[config.mk]
export PLATFORM = asap7
export DESIGN_NAME = way_index_decoder
export DESIGN_NICKNAME = d
export VERILOG_FILES = /design/src/rtl/way_index_decoder.sv
export SDC_FILE = /design/constraint.sdc
export NUM_CORES = 1
export LEC_CHECK = 0
export BUFFER_PORTS_ARGS = -buffer_cell BUFx4_ASAP7_75t_R
export CAP_MARGIN = 20
export CORE_UTILIZATION = 25
export CORNER = TC
export CTS_BUF_LIST = BUFx4_ASAP7_75t_R BUFx8_ASAP7_75t_R BUFx16f_ASAP7_75t_R
export DETAILED_ROUTE_END_ITERATION = 8
export GPL_TIMING_DRIVEN = 1
export PLACE_DENSITY = 0.51
export SKIP_CTS_REPAIR_TIMING = 1
export SLEW_MARGIN = 20
export SYNTH_ARGS = -nofsm -noshare
export SYNTH_HDL_FRONTEND = slang
export SYNTH_SLANG_ARGS = --single-unit
[constraint.sdc]
# times in ps, capacitances in fF
create_clock -name clk -period 290 [get_ports clk]
set_clock_uncertainty 15 [all_clocks]
set_input_delay 29 -clock clk [delete_from_list [all_inputs] [get_ports clk]]
set_output_delay 29 -clock clk [all_outputs]
set_load 1 [all_outputs]
[src/rtl/way_index_decoder.sv]
// Registered 3-to-8 way-index decoder with a small FIFO between the tag and data phases.
// The one-hot vector is decoded when an entry is accepted and stored with it.
module way_index_decoder #(
  parameter int unsigned WAYS  = 8,
  parameter int unsigned IDX_W = 3,
  parameter int unsigned DEPTH = 2
) (
  input  logic             clk,
  input  logic             reset,
  input  logic             flush,
  input  logic             in_valid,
  input  logic             in_enable,
  input  logic [IDX_W-1:0] in_way,
  output logic             in_ready,
  output logic             out_valid,
  input  logic             out_ready,
  output logic [WAYS-1:0]  out_onehot,
  output logic [IDX_W-1:0] out_way,
  output logic             out_hit
);

  localparam int unsigned PTR_W = (DEPTH > 1) ? $clog2(DEPTH) : 1;
  localparam int unsigned CNT_W = PTR_W + 1;

  logic [WAYS-1:0]  mem_onehot [DEPTH];
  logic [IDX_W-1:0] mem_way    [DEPTH];
  logic             mem_hit    [DEPTH];

  logic [PTR_W-1:0] wr_ptr;
  logic [PTR_W-1:0] rd_ptr;
  logic [CNT_W-1:0] count;

  logic             push;
  logic             pop;
  logic [WAYS-1:0]  decoded;

  assign in_ready  = (count < CNT_W'(DEPTH));
  assign out_valid = (count != '0);
  assign push      = in_valid && in_ready;
  assign pop       = out_valid && out_ready;

  // An out-of-range index simply matches no bit, giving an all-zero vector.
  always_comb begin
    decoded = '0;
    for (int unsigned i = 0; i < WAYS; i++) begin
      decoded[i] = in_enable && (in_way == IDX_W'(i));
    end
  end

  always_ff @(posedge clk) begin
    if (!reset && !flush && push) begin
      mem_onehot[wr_ptr] <= decoded;
      mem_way[wr_ptr]    <= in_way;
      mem_hit[wr_ptr]    <= in_enable;
    end
  end

  always_ff @(posedge clk) begin
    if (reset || flush) begin
      wr_ptr <= '0;
      rd_ptr <= '0;
      count  <= '0;
    end else begin
      if (push) wr_ptr <= wr_ptr + 1'b1;
      if (pop)  rd_ptr <= rd_ptr + 1'b1;
      case ({push, pop})
        2'b10:   count <= count + 1'b1;
        2'b01:   count <= count - 1'b1;
        default: count <= count;
      endcase
    end
  end

  always_comb begin
    out_onehot = '0;
    out_way    = '0;
    out_hit    = 1'b0;
    if (out_valid) begin
      out_onehot = mem_onehot[rd_ptr];
      out_way    = mem_way[rd_ptr];
      out_hit    = mem_hit[rd_ptr];
    end
  end

endmodule

# Word-level counts from Yosys, hierarchy flattened

Memories as Yosys holds them, arrays and structs flattened. A register that Yosys moved wholly into a read port is not among the register bits.
Cells that the tools add are included.

Word-level logic and storage cells: 50
Bits in writable memories: 24
Memories: 3
Flip-flop bits (word level): 4

Memory list:

| memory     | words | bits a word | rd ports | clocked after memory_dff | write ports | line | RTL |
|---|---|---|---|---|---|---|---|
| mem_onehot | 2     | 8           | 1        | 1                        | 1           | 25   | `logic [WAYS-1:0] mem_onehot [DEPTH];` |
| mem_way    | 2     | 3           | 1        | 1                        | 1           | 26   | `logic [IDX_W-1:0] mem_way [DEPTH];` |
| mem_hit    | 2     | 1           | 1        | 1                        | 1           | 27   | `logic mem_hit [DEPTH];` |

Muxes and demuxes: 12
Equal/unequal tests: 9
$add $sub $neg: 4
Magnitude comparators: 1
Reductions and logical operators: 18

Operators by type and width:

| cell                  | count |
|---|---|
| $eq A3 B3 Y1 const B  | 4 |
| $logic_and A1 B1 Y1   | 12 |
| $mux W1               | 9 |
| $mux W8               | 1 |
| $eq A3 B2 Y1 const B  | 2 |
| $pmux W2 S2           | 1 |
| $reduce_bool A2 Y1    | 2 |
| $eq A3 B1 Y1 const B  | 1 |
| $logic_not A3 Y1      | 1 |
| $mux W3               | 1 |
| $add A1 B1 Y1 const B | 2 |
| $add A2 B1 Y2 const B | 1 |
| $eq A2 B1 Y1 const B  | 1 |
| $eq A2 B2 Y1 const B  | 1 |
| $logic_not A1 Y1      | 2 |
| $lt A2 B2 Y1 const B  | 1 |
| $sub A2 B1 Y2 const B | 1 |
| $logic_or A1 B1 Y1    | 1 |

# Logic depth before layout (Yosys ltp)

Gate-level depths: netlist of the first run.

Depth after elaboration: 5
Depth in mapped cells: 5

# Least setup slack after synthesis of the first run

Ideal clock, no wire load.

Path kind: reg2reg
From: register count[1]
To: memory mem_onehot[0][3]
Setup slack: 70.3 ps
Library setup time: 17.4 ps
Arrival: 187.3 ps
Clock period less this slack: 219.7 ps
Stages on the path, launching flop included: 6
Cells stage by stage: DFFHQNx1 BUFx6f NAND2x2 OR3x1 BUFx6f OA21x2

Word-level cells in the longest chain between the ends: 5

RTL lines:

| what                          | line | RTL |
|---|---|---|
| from (decl)                   | 31   | `logic [CNT_W-1:0] count;` |
| from (signal assigned)        | 67   | `2'b10: count <= count + 1'b1;` |
| from (signal assigned)        | 68   | `2'b01: count <= count - 1'b1;` |
| from (signal assigned)        | 69   | `default: count <= count;` |
| $lt A2 B2 Y1                  | 37   | `assign in_ready = (count < CNT_W'(DEPTH));` |
| $logic_and A1 B1 Y1           | 39   | `assign push = in_valid && in_ready;` |
| $logic_and A1 B1 Y1           | 51   | `if (!reset && !flush && push) begin` |
| $mux W1                       | 51   |  |
| $mux W1 (implied by the code) | 52   | `mem_onehot[wr_ptr] <= decoded;` |
| to (decl)                     | 25   |  |

Every way passes these cells.

# Final worst setup path of the first run

From: register count[1]
To: output out_onehot[6]

Word-level cells in the longest chain between the ends: 2

RTL lines:

| what               | line | RTL |
|---|---|---|
| $reduce_bool A2 Y1 | 38   | `assign out_valid = (count != '0);` |
| $mux W8            | 78   | `if (out_valid) begin` |
| to (decl)          | 17   | `output logic [WAYS-1:0] out_onehot,` |

Every way passes these cells.

==> insert_results.sql, run 1 <==
INSERT INTO impl_metrics (metric_group, metric, value, unit) VALUES
('grt', 'grt_pass1_wl', '716', 'µm'),
('layout', 'fillers', '417', ''),
('clock_tree', 'ctsHtreeMaxLevel', '2', ''),
('yosys', 'netlist_top_cells_count', 'DFFHQNx1, INVx1, NAND2x1', ''),
('sta', 'worst-slew-pin-transition', '118', 'ps'),
('grt', 'global_route.usage.total', '4.24', '%'),
('power', 'fraction_of_power_consumed_by_combinational_cells', '21.5', '%'),
('detailed_routing', 'drt_pre_antenna_iters', '4', ''),
('sta', 'period_minus_slack', '282', 'ps'),
('yosys', 'async_set_or_reset_flop_fraction_in_the_synthesized_netlist', '0', '%'),
('floorplan', 'coreArea', '89.8', 'µm²'),
('yosys', 'synth.cell_area', '22.9', 'µm²'),
('yosys', 'yosysUniqueCellTypes', '24', ''),
('placement', 'gp_congestion', '0.520', ''),
('detailed_routing', 'antenna_violating_nets_post_route', '0', ''),
('placement', 'place_hpwl', '324', 'µm'),
('detailed_routing', 'drtIter0Drc', '19', ''),
('detailed_routing', 'drc', '0', ''),
('clock_tree', 'tritoncts_num_sinks', '29', ''),
('yosys', 'synth-main-ff-cell', 'DFFHQNx1', ''),
('yosys', 'synth.top_cell.area_share', '37.0', '%'),
('yosys', 'synth.ff_latch_count', '29', ''),
('clock_tree', 'clk_transition_reported_paths', '20', 'ps'),
('yosys', 'yosys.area.top_type', 'DFFHQNx1', ''),
('placement', 'place_area', '26.3', 'µm²'),
('layout', 'drive_above_1_share', '40.6', '%'),
('layout', 'final_area', '27.1', 'µm²'),
('job', 'maxCapViolCount', '0', ''),
('detailed_routing', 'vias', '1538', ''),
('power', 'power_per_cell_area', '11000', 'nW/µm²'),
('floorplan', 'start_util', '25.5', '%'),
('yosys', 'synth-seq-area-share', '37.0', '%'),
('power', 'power.ir.vdd_worst', '1.97', 'mV'),
('run_status', 'run_status', 'finished, final reports clean', ''),
('yosys', 'yosys.cell_count.top_type', 'DFFHQNx1', ''),
('floorplan', 'die_h', '11.6', 'µm'),
('sta', 'final.period_utilization', '97.1', '%'),
('power', 'power.sequential.fraction', '51.9', '%'),
('placement', 'number_of_buffers_added_on_ports', '22', ''),
('grt', 'grt_start_max_net_pins', '22', ''),
('min_path', 'class_of_the_tightest_hold_or_removal_check', 'input port to register', ''),
('layout', 'layout.area.seq', '8.47', 'µm²'),
('sta', 'report.final.hold_viol_count', '0', ''),
('power', 'design_power', '0.300', 'mW'),
('layout', 'n_antenna_cell', '0', ''),
('sta', 'fmaxAchievable', '3.55', 'GHz'),
('clock_tree', 'tritoncts_clock_tree', 'built', ''),
('detailed_routing', 'route.final.wire_length', '444', 'µm'),
('power', 'leakagePower', '23.7', 'nW'),
('grt', 'grt_pass1_vias', '1470', ''),
('yosys', 'syn_nets', '180', ''),
('floorplan', 'overall_die_area', '134', 'µm²'),
('power', 'power_switching', '0.0808', 'mW'),
('floorplan', 'die-width', '11.6', 'µm'),
('detailed_routing', 'avgViaCountPerCell', '5.87', ''),
('layout', 'synthToLayoutAreaGrowth', '18.8', '%'),
('worst_setup_path', 'worst_setup_path_start_kind', 'register', ''),
('yosys', 'cells_taking_the_most_area_after_synthesis', 'DFFHQNx1, AO31x2, OA211x2, OA31x2, NAND2x1', ''),
('grt', 'grt_overflow_total', '0', ''),
('sta', 'grt_setup_unrepaired', 'no', ''),
('sta', 'max-slew-margin-rel', '63.1', '%'),
('sta', 'final_setup_viols', '0', ''),
('clock_tree', 'cts_buffers', '5', ''),
('clock_tree', 'clockBufferDepth', '2', ''),
('clock_tree', 'clock-root-buffer', 'BUFx4', ''),
('clock_tree', 'worst_skew_pair.late_latency', '53', 'ps'),
('power', 'power.share.clock', '26.7', '%'),
('detailed_routing', 'm3_wirelength', '209', 'µm'),
('power', 'cell_internal_pwr', '0.219', 'mW'),
('layout', 'area_occupied_by_multi_input_gates', '12.1', 'µm²'),
('floorplan', 'rows', '35', '');
-- critical path: stages (launching register included) --
cell,delay [ps]
DFFHQNx1,78
NAND2x2,31
OA211x2,47
BUFx4,27
-- routing by layer --
metal,GRT usage (%),up-vias
M7,0,-
M2,9.91,841
M1,-,637
M6,0,0
M4,1.75,14
M3,7.93,46
M5,1.14,0
-- flip-flops by register name (all words and copies together) (netlist names), named ones only --
register    count
mem_way         6
rd_ptr          1
mem_hit         2
mem_onehot     16
wr_ptr          1
count           2
-- cells by family after synthesis --
| family | share of synthesized area [%] |
|---|---|
| and+or+nand+nor | 19.7 |
| buffers and inverters | 10.2 |
| AOI/OAI and AO/OA | 32.4 |
| DFF | 37.0 |
| xor gates and xnor gates | 0.702 |
-- power by group through the flow --
| stage | registers, mW | logic [mW] | clock network [mW] |
|---|---|---|---|
| 2_1_floorplan | 0.159 | 0.0536 | 0 |
| 3_3_place_gp | 0.160 | 0.0642 | 0 |
| 3_5_place_dp | 0.160 | 0.0648 | 0 |
| 4_1_cts | 0.155 | 0.0649 | 0.0814 |
| 5_1_grt | 0.156 | 0.0681 | 0.0854 |
| 6_report | 0.155 | 0.0644 | 0.0799 |
-- per-stage QoR --
step                      setup TNS (ps)  worst slack [ps]  std cells  utilization (%)  hold WS (ps)
after CTS                           -216             -18.6        262             30.1          4.96
after global placement                 0              41.8        254             29.3          40.5
after detailed placement               0              41.1        254             29.3          41.1
after floorplan                        0              70.3        171                -          31.7
after global routing                   0             0.845        262             30.2          4.24
final                                  0              8.31        262             30.2          4.88
-- worst paths after layout --
kind	start	endpoint	slack, ps	cells after the start
setup / recovery	count[1]$_SDFFE_PP0P_	out_onehot[6]	8	3
hold reg to reg	mem_way[0][1]$_DFFE_PP_	mem_way[0][1]$_DFFE_PP_	41	1
hold / removal	in_way[2]	mem_onehot[0][1]$_DFFE_PP_	5	3
setup reg to reg	count[1]$_SDFFE_PP0P_	mem_onehot[1][7]$_DFFE_PP_	50	3
-- placed cells by master (no fill, tap or decap) --
cell,n
DFFHQNx1,28
BUFx4,28
INVx1,23
NAND2x1,12
OA211x2,12
AND4x1,11
AO21x1,11
AOI21x1,9
OA21x2,8
AO31x2,6
OA31x2,6
BUFx3,6
AND3x1,4
OAI21x1,4
AND2x2,4
OR4x1,4
NOR2x1,3
OR3x1,3
NAND2x2,2
AND5x1,2
INVx2,2
OR2x2,1
AND2x4,1
XNOR2x2,1
DFFHQNx2,1
-- layout make-up --
type                            instances  area share [%]
Clock inverter                          2           0.430
Inverter                               23            3.71
Clock buffer                            6            2.26
Multi-Input combinational cell        104            44.7
Timing Repair Buffer                   28            10.2
Tap cell                               70            7.52
Sequential cell                        29            31.2
No activity file was read; power rests on OpenSTA's default activity.
==> run 2: changes to the inputs <==
--- a/config.mk
+++ b/config.mk
@@ -7,12 +7,12 @@
 export LEC_CHECK = 0
 export BUFFER_PORTS_ARGS = -buffer_cell BUFx4_ASAP7_75t_R
 export CAP_MARGIN = 20
-export CORE_UTILIZATION = 25
+export CORE_UTILIZATION = 57
 export CORNER = TC
 export CTS_BUF_LIST = BUFx4_ASAP7_75t_R BUFx8_ASAP7_75t_R BUFx16f_ASAP7_75t_R
 export DETAILED_ROUTE_END_ITERATION = 8
 export GPL_TIMING_DRIVEN = 1
-export PLACE_DENSITY = 0.51
+export PLACE_DENSITY = 0.8
 export SKIP_CTS_REPAIR_TIMING = 1
 export SLEW_MARGIN = 20
 export SYNTH_ARGS = -nofsm -noshare
==> run 2 against run 1 <==
Critical path depth grew 1. Register-to-register slack lost 8 ps. Combinational power grew 1%. Maximum frequency grew 1.2%. Critical endpoint is now out_onehot[1]. Largest power group unchanged.
==> insert_results.sql, run 2 (synthesized netlist as in run 1, its figures left out) <==
INSERT INTO impl_metrics (metric_group, metric, value, unit) VALUES
('grt', 'global_route.usage.m4', '3.09', '%'),
('sta', 'max-slew-margin-rel', '65.2', '%'),
('min_path', 'worstHoldPathCells', '3', ''),
('run_status', 'run_status', 'finished, final reports clean', ''),
('worst_setup_path', 'worst-endpoint-required', '246', 'ps'),
('sta', 'final_max_slew_viol_count', '0', ''),
('layout', 'post-route-util', '68.0', '%'),
('grt', 'grt_start_max_net_pins', '25', ''),
('detailed_routing', 'drt_pre_antenna_iters', '3', ''),
('detailed_routing', 'route.final.wire_length', '412', 'µm'),
('placement', 'place_area', '25.6', 'µm²'),
('worst_setup_path', 'critical_path_class', 'register to output port', ''),
('sta', 'final_setup_viols', '0', ''),
('clock_tree', 'clockBufferDepth', '2', ''),
('floorplan', 'pin_count', '23', ''),
('worst_setup_path', 'timing.critical_path.cells', 'BUFx3 -> NAND2x1 -> OA211x2 -> BUFx4', ''),
('clock_tree', 'tritoncts_clock_tree', 'built', ''),
('clock_tree', 'ctsHtreeMaxLevel', '2', ''),
('clock_tree', 'clk_transition_reported_paths', '19', 'ps'),
('layout', 'drive_above_1_share', '40.6', '%'),
('worst_setup_path', 'cp_data_arrival_time', '234', 'ps'),
('clock_tree', 'clock-root-buffer', 'BUFx4', ''),
('layout', 'layout.area.seq', '8.47', 'µm²'),
('grt', 'global_route.usage.total', '8.01', '%'),
('layout', 'biggestRegsByFlops', 'mem_onehot: 16 flops, mem_way: 6 flops', ''),
('grt', 'gr-usage-m2', '15.7', '%'),
('detailed_routing', 'vias', '1595', ''),
('floorplan', 'die-width', '8.33', 'µm'),
('layout', 'regMostFlops', 'mem_onehot', ''),
('grt', 'grt_pass1_wl', '693', 'µm'),
('placement', 'place_hpwl', '306', 'µm'),
('sta', 'worst-slew-pin-transition', '112', 'ps'),
('floorplan', 'coreArea', '38.9', 'µm²'),
('grt', 'grtUsagem3', '16.9', '%'),
('sta', 'grt_setup_unrepaired', 'no', ''),
('min_path', 'class_of_the_tightest_hold_or_removal_check', 'input port to register', ''),
('floorplan', 'overall_die_area', '69.4', 'µm²'),
('sta', 'report.final.hold_viol_count', '0', ''),
('sta', 'final.setup.tns', '0', 'ps'),
('sta', 'final.period_utilization', '96.0', '%'),
('min_path', 'worst_hold_startpoint', 'in_way[0]', ''),
('layout', 'n_antenna_cell', '0', ''),
('sta', 'period_minus_slack', '278', 'ps'),
('detailed_routing', 'drtIter0Drc', '51', ''),
('layout', 'largest_register_ff_count', '16', ''),
('layout', 'layout.cells.most_common_list', 'DFFHQNx1, BUFx4, INVx1', ''),
('clock_tree', 'tritoncts_num_sinks', '29', ''),
('detailed_routing', 'm3_wirelength', '208', 'µm'),
('layout', 'final_area', '26.4', 'µm²'),
('worst_setup_path', 'timing.critical_path.slowest_stage_cell', 'DFFHQNx1', ''),
('floorplan', 'rows', '23', ''),
('worst_setup_path', 'worst_setup_path_start_kind', 'register', ''),
('detailed_routing', 'avgViaCountPerCell', '6.70', ''),
('sta', 'fmaxAchievable', '3.59', 'GHz'),
('power', 'design_power', '0.301', 'mW'),
('clock_tree', 'cts_buffers', '5', ''),
('power', 'power.ir.vdd_worst', '3.76', 'mV'),
('clock_tree', 'worst_skew_pair.late_latency', '53', 'ps'),
('layout', 'fillers', '207', ''),
('worst_setup_path', 'worst_setup_path_end_kind', 'output port', ''),
('worst_setup_path', 'critical-path-max-stage-delay', '51', 'ps'),
('detailed_routing', 'm4RoutedLength', '39', 'µm'),
('layout', 'area_occupied_by_multi_input_gates', '12.1', 'µm²'),
('detailed_routing', 'drc', '0', ''),
('floorplan', 'die_h', '8.33', 'µm'),
('layout', 'final_layout_net_count', '200', ''),
('detailed_routing', 'antenna_violating_nets_post_route', '0', ''),
('layout', 'synthToLayoutAreaGrowth', '15.7', '%'),
('power', 'leakagePower', '23.6', 'nW'),
('detailed_routing', 'routed_wire_length_per_instance', '1.73', 'µm'),
('grt', 'grt_overflow_total', '0', ''),
('worst_setup_path', 'critPathMaxFanout', '24', ''),
('floorplan', 'start_util', '58.8', '%'),
('job', 'maxCapViolCount', '0', ''),
('worst_setup_path', 'critical_path.reg2reg.startpoint', 'count[1]$_SDFFE_PP0P_', ''),
('worst_setup_path', 'timing.reg2reg.worst_path_depth', '4', ''),
('grt', 'grt_pass1_vias', '1611', ''),
('grt', 'gr-max-usage-layer', 'M3', ''),
('placement', 'gp_congestion', '0.478', ''),
('placement', 'number_of_buffers_added_on_ports', '22', ''),
('detailed_routing', 'wire_length_the_detailed_router_placed_on_m2', '149', 'µm'),
('power', 'power_per_cell_area', '11400', 'nW/µm²');
## run 2: cell counts in the layout (fill, tap and decap cells not counted)
No cell type changed its count.
## run 2: per-stage QoR
stage | setup WS [ps] | hold WS [ps] | instances
finish | 11.7 | 3.08 | 238
global route | 3.80 | 2.47 | 238
CTS | -13.1 | 2.37 | 238
detailed placement | 46.0 | 40.5 | 230
global placement | 51.6 | 40.3 | 230
floorplan | 70.3 | 31.7 | 171
## run 2: worst paths after layout
check	end	slack (ps)
setup / recovery	out_onehot[1]	12
hold / removal	mem_onehot[1][2]$_DFFE_PP_	3
setup reg to reg	mem_onehot[0][6]$_DFFE_PP_	43
hold reg to reg	mem_way[0][0]$_DFFE_PP_	40
## run 2: report_power, final
part	switching, mW	internal (mW)
Combinational	0.0307	0.0345
Clock	0.0409	0.0388
Sequential	0.00987	0.146
Total	0.0815	0.219
## run 2: worst max-delay path: cells and delay by family (launching register included)
family,cells,cell delay [ps]
AND/OR/NAND/NOR,1,14
AO/OA/AOI/OAI,1,39
flip-flops,1,51
buffers and inverters,2,72
## run 2: metal layers
layer	vias to the layer above	part of all wire (%)
M1	637	-
M2	848	36
M3	93	50
M4	17	9.5
M5	0	3.6
M6	0	0
M7	-	0
## run 2: final cells by class
| class | instances | area share [%] |
|---|---|---|
| timing repair buffer | 28 | 10.5 |
| clock inverter | 2 | 0.441 |
| multi-input combinational | 104 | 45.9 |
| sequential | 29 | 32.0 |
| tap | 46 | 5.07 |
| inverter | 23 | 3.80 |
| clock buffer | 6 | 2.32 |
==> run 3: changes to the inputs <==
--- a/config.mk
+++ b/config.mk
@@ -13,6 +13,7 @@
 export DETAILED_ROUTE_END_ITERATION = 8
 export GPL_TIMING_DRIVEN = 1
 export PLACE_DENSITY = 0.8
+export RECOVER_POWER = 50
 export SKIP_CTS_REPAIR_TIMING = 1
 export SLEW_MARGIN = 20
 export SYNTH_ARGS = -nofsm -noshare
==> run 3 against run 2 <==
Utilization down 0.22 points. Final area down 0.33%. Die area unchanged. Sequential power about the same. Sequential share of layout area up 0.11 points. Worst hold slack worse by 0.18 ps. Sequential cell count unchanged. Setup slack worse by 0.11 ps. Critical endpoint unchanged. Largest cell class unchanged. Largest power group unchanged.
==> insert_results.sql, run 3 (synthesized netlist as in run 1, its figures left out) <==
INSERT INTO impl_metrics (metric_group, metric, value, unit) VALUES
('run_status', 'run_status', 'finished, final reports clean', ''),
('worst_setup_path', 'worst-endpoint-required', '246', 'ps'),
('worst_setup_path', 'timing.critical_path.slowest_stage_cell', 'DFFHQNx1', ''),
('sta', 'grt_setup_unrepaired', 'no', ''),
('worst_setup_path', 'critical_path.n_buffers_inverters', '2', ''),
('grt', 'grt_pass1_vias', '1611', ''),
('worst_setup_path', 'worst_setup_path_start_kind', 'register', ''),
('worst_setup_path', 'worst_setup_path_end_kind', 'output port', ''),
('clock_tree', 'tritoncts_num_sinks', '29', ''),
('worst_setup_path', 'cp_data_arrival_time', '234', 'ps'),
('layout', 'final_layout_net_count', '200', ''),
('worst_setup_path', 'critPathMaxFanout', '24', ''),
('layout', 'layout.cells.most_common_list', 'DFFHQNx1, BUFx4, INVx1', ''),
('worst_setup_path', 'critical-path-max-stage-delay', '51', 'ps'),
('power', 'cell_internal_pwr', '0.219', 'mW'),
('layout', 'synthToLayoutAreaGrowth', '15.3', '%'),
('layout', 'drive_above_1_share', '40.6', '%'),
('power', 'fraction_of_power_consumed_by_combinational_cells', '21.6', '%'),
('grt', 'grt_start_max_net_pins', '25', ''),
('layout', 'biggestRegsByFlops', 'mem_onehot: 16 flops, mem_way: 6 flops', ''),
('clock_tree', 'worst_skew_pair.late_latency', '53', 'ps'),
('sta', 'final.period_utilization', '96.0', '%'),
('layout', 'regMostFlops', 'mem_onehot', ''),
('floorplan', 'die_h', '8.33', 'µm'),
('placement', 'number_of_buffers_added_on_ports', '22', ''),
('layout', 'largest_register_ff_count', '16', ''),
('detailed_routing', 'route.final.wire_length', '414', 'µm'),
('detailed_routing', 'drc', '0', ''),
('detailed_routing', 'vias', '1588', ''),
('floorplan', 'overall_die_area', '69.4', 'µm²'),
('sta', 'report.final.hold_viol_count', '0', ''),
('power', 'power_per_cell_area', '11400', 'nW/µm²'),
('floorplan', 'die-width', '8.33', 'µm'),
('power', 'power.ir.vdd_worst', '3.76', 'mV'),
('clock_tree', 'tritoncts_clock_tree', 'built', ''),
('placement', 'place.detailed.instances', '230', ''),
('sta', 'fmaxAchievable', '3.59', 'GHz'),
('sta', 'period_minus_slack', '278', 'ps'),
('grt', 'grt_pass1_wl', '693', 'µm'),
('power', 'net_switching_fraction_of_the_power', '27.1', '%'),
('clock_tree', 'ctsHtreeMaxLevel', '2', ''),
('job', 'maxCapViolCount', '0', ''),
('min_path', 'class_of_the_tightest_hold_or_removal_check', 'input port to register', ''),
('sta', 'final_setup_viols', '0', ''),
('detailed_routing', 'drtIter0Drc', '50', ''),
('floorplan', 'coreArea', '38.9', 'µm²'),
('detailed_routing', 'drt_pre_antenna_iters', '2', ''),
('power', 'power.sequential.fraction', '51.9', '%'),
('worst_setup_path', 'timing.critical_path.max_delay_family', 'buffers and inverters', ''),
('layout', 'final_area', '26.4', 'µm²'),
('placement', 'gp_congestion', '0.478', ''),
('floorplan', 'pin_count', '23', ''),
('sta', 'max-slew-margin-rel', '65.4', '%'),
('layout', 'fillers', '210', ''),
('detailed_routing', 'antenna_violating_nets_post_route', '0', ''),
('worst_setup_path', 'critical_path_class', 'register to output port', ''),
('power', 'power.share.clock', '26.5', '%'),
('floorplan', 'start_util', '58.8', '%'),
('layout', 'post-route-util', '67.8', '%'),
('clock_tree', 'clk_transition_reported_paths', '19', 'ps'),
('grt', 'grt_overflow_total', '0', ''),
('clock_tree', 'clock-root-buffer', 'BUFx4', ''),
('clock_tree', 'cts_buffers', '5', ''),
('grt', 'global_route.usage.total', '8.01', '%'),
('layout', 'final_cell_count_no_fill', '238', ''),
('sta', 'worst-slew-pin-transition', '111', 'ps'),
('placement', 'place_area', '25.6', 'µm²'),
('placement', 'place_hpwl', '306', 'µm'),
('detailed_routing', 'avgViaCountPerCell', '6.67', ''),
('sta', 'final.setup.tns', '0', 'ps'),
('worst_setup_path', 'timing.critical_path.cells', 'BUFx3 -> NAND2x1 -> OA211x2 -> BUFx4', ''),
('clock_tree', 'clockBufferDepth', '2', ''),
('layout', 'n_antenna_cell', '0', ''),
('power', 'power_switching', '0.0815', 'mW'),
('sta', 'final_max_slew_viol_count', '0', ''),
('detailed_routing', 'routed_wire_length_per_instance', '1.74', 'µm'),
('power', 'leakagePower', '23.4', 'nW'),
('floorplan', 'rows', '23', '');
==> run 3: cell count changes in the layout (fill, tap and decap cells not counted) <==
cell,before,now
BUFx2,0,2
BUFx3,6,4
AND2x2,4,5
AND2x4,1,0
==> run 3: tightest hold or removal path, stage by stage <==
cell     delay [ps]
BUFx4            24
OR4x1            22
AOI21x1          11
==> run 3: cell type report <==
| class | count | area (µm²) | area share [%] |
|---|---|---|---|
| Multi-Input combinational cell | 104 | 12.1 | 45.8 |
| Sequential cell | 29 | 8.47 | 32.1 |
| Timing Repair Buffer | 28 | 2.74 | 10.4 |
| Tap cell | 46 | 1.34 | 5.09 |
| Inverter | 23 | 1.01 | 3.82 |
| Clock buffer | 6 | 0.612 | 2.32 |
| Clock inverter | 2 | 0.117 | 0.442 |
==> run 3: per-stage QoR <==
step / hold WS, ps / worst slack, ps / power [mW]
2_1_floorplan: 31.7 / 70.3 / 0.213
3_3_place_gp: 40.3 / 51.6 / 0.223
3_5_place_dp: 40.5 / 46.0 / 0.225
4_1_cts: 2.37 / -13.1 / 0.302
5_1_grt: 2.47 / 3.80 / 0.309
6_report: 2.91 / 11.5 / 0.300
==> run 3: metal layers <==
layer	GRT usage [%]	routed length [µm]	vias up	share of wire [%]
M1	-	-	637	-
M2	15.7	146	844	35
M3	16.9	209	90	50
M4	3.09	43	17	10
M5	3.30	15	0	3.6
M6	0	0	0	0
M7	0	0	-	0
==> run 3: final timing paths <==
path	start	end	slack, ps	depth (start not counted)
setup / recovery	register	out_onehot[1]	12	4
hold / removal	in_way[0]	mem_onehot[1][2]$_DFFE_PP_	3	3
setup reg to reg	count[1]$_SDFFE_PP0P_	mem_onehot[0][6]$_DFFE_PP_	42	4
hold reg to reg	mem_way[0][0]$_DFFE_PP_	mem_way[0][0]$_DFFE_PP_	40	1
==> run 3: power groups by stage <==
stage / registers [mW] / clock network (mW) / logic (mW)
floorplan: 0.159 / 0 / 0.0536
global placement: 0.160 / 0 / 0.0632
finish: 0.156 / 0.0797 / 0.0649
CTS: 0.156 / 0.0808 / 0.0653
detailed placement: 0.160 / 0 / 0.0649
global route: 0.157 / 0.0838 / 0.0681
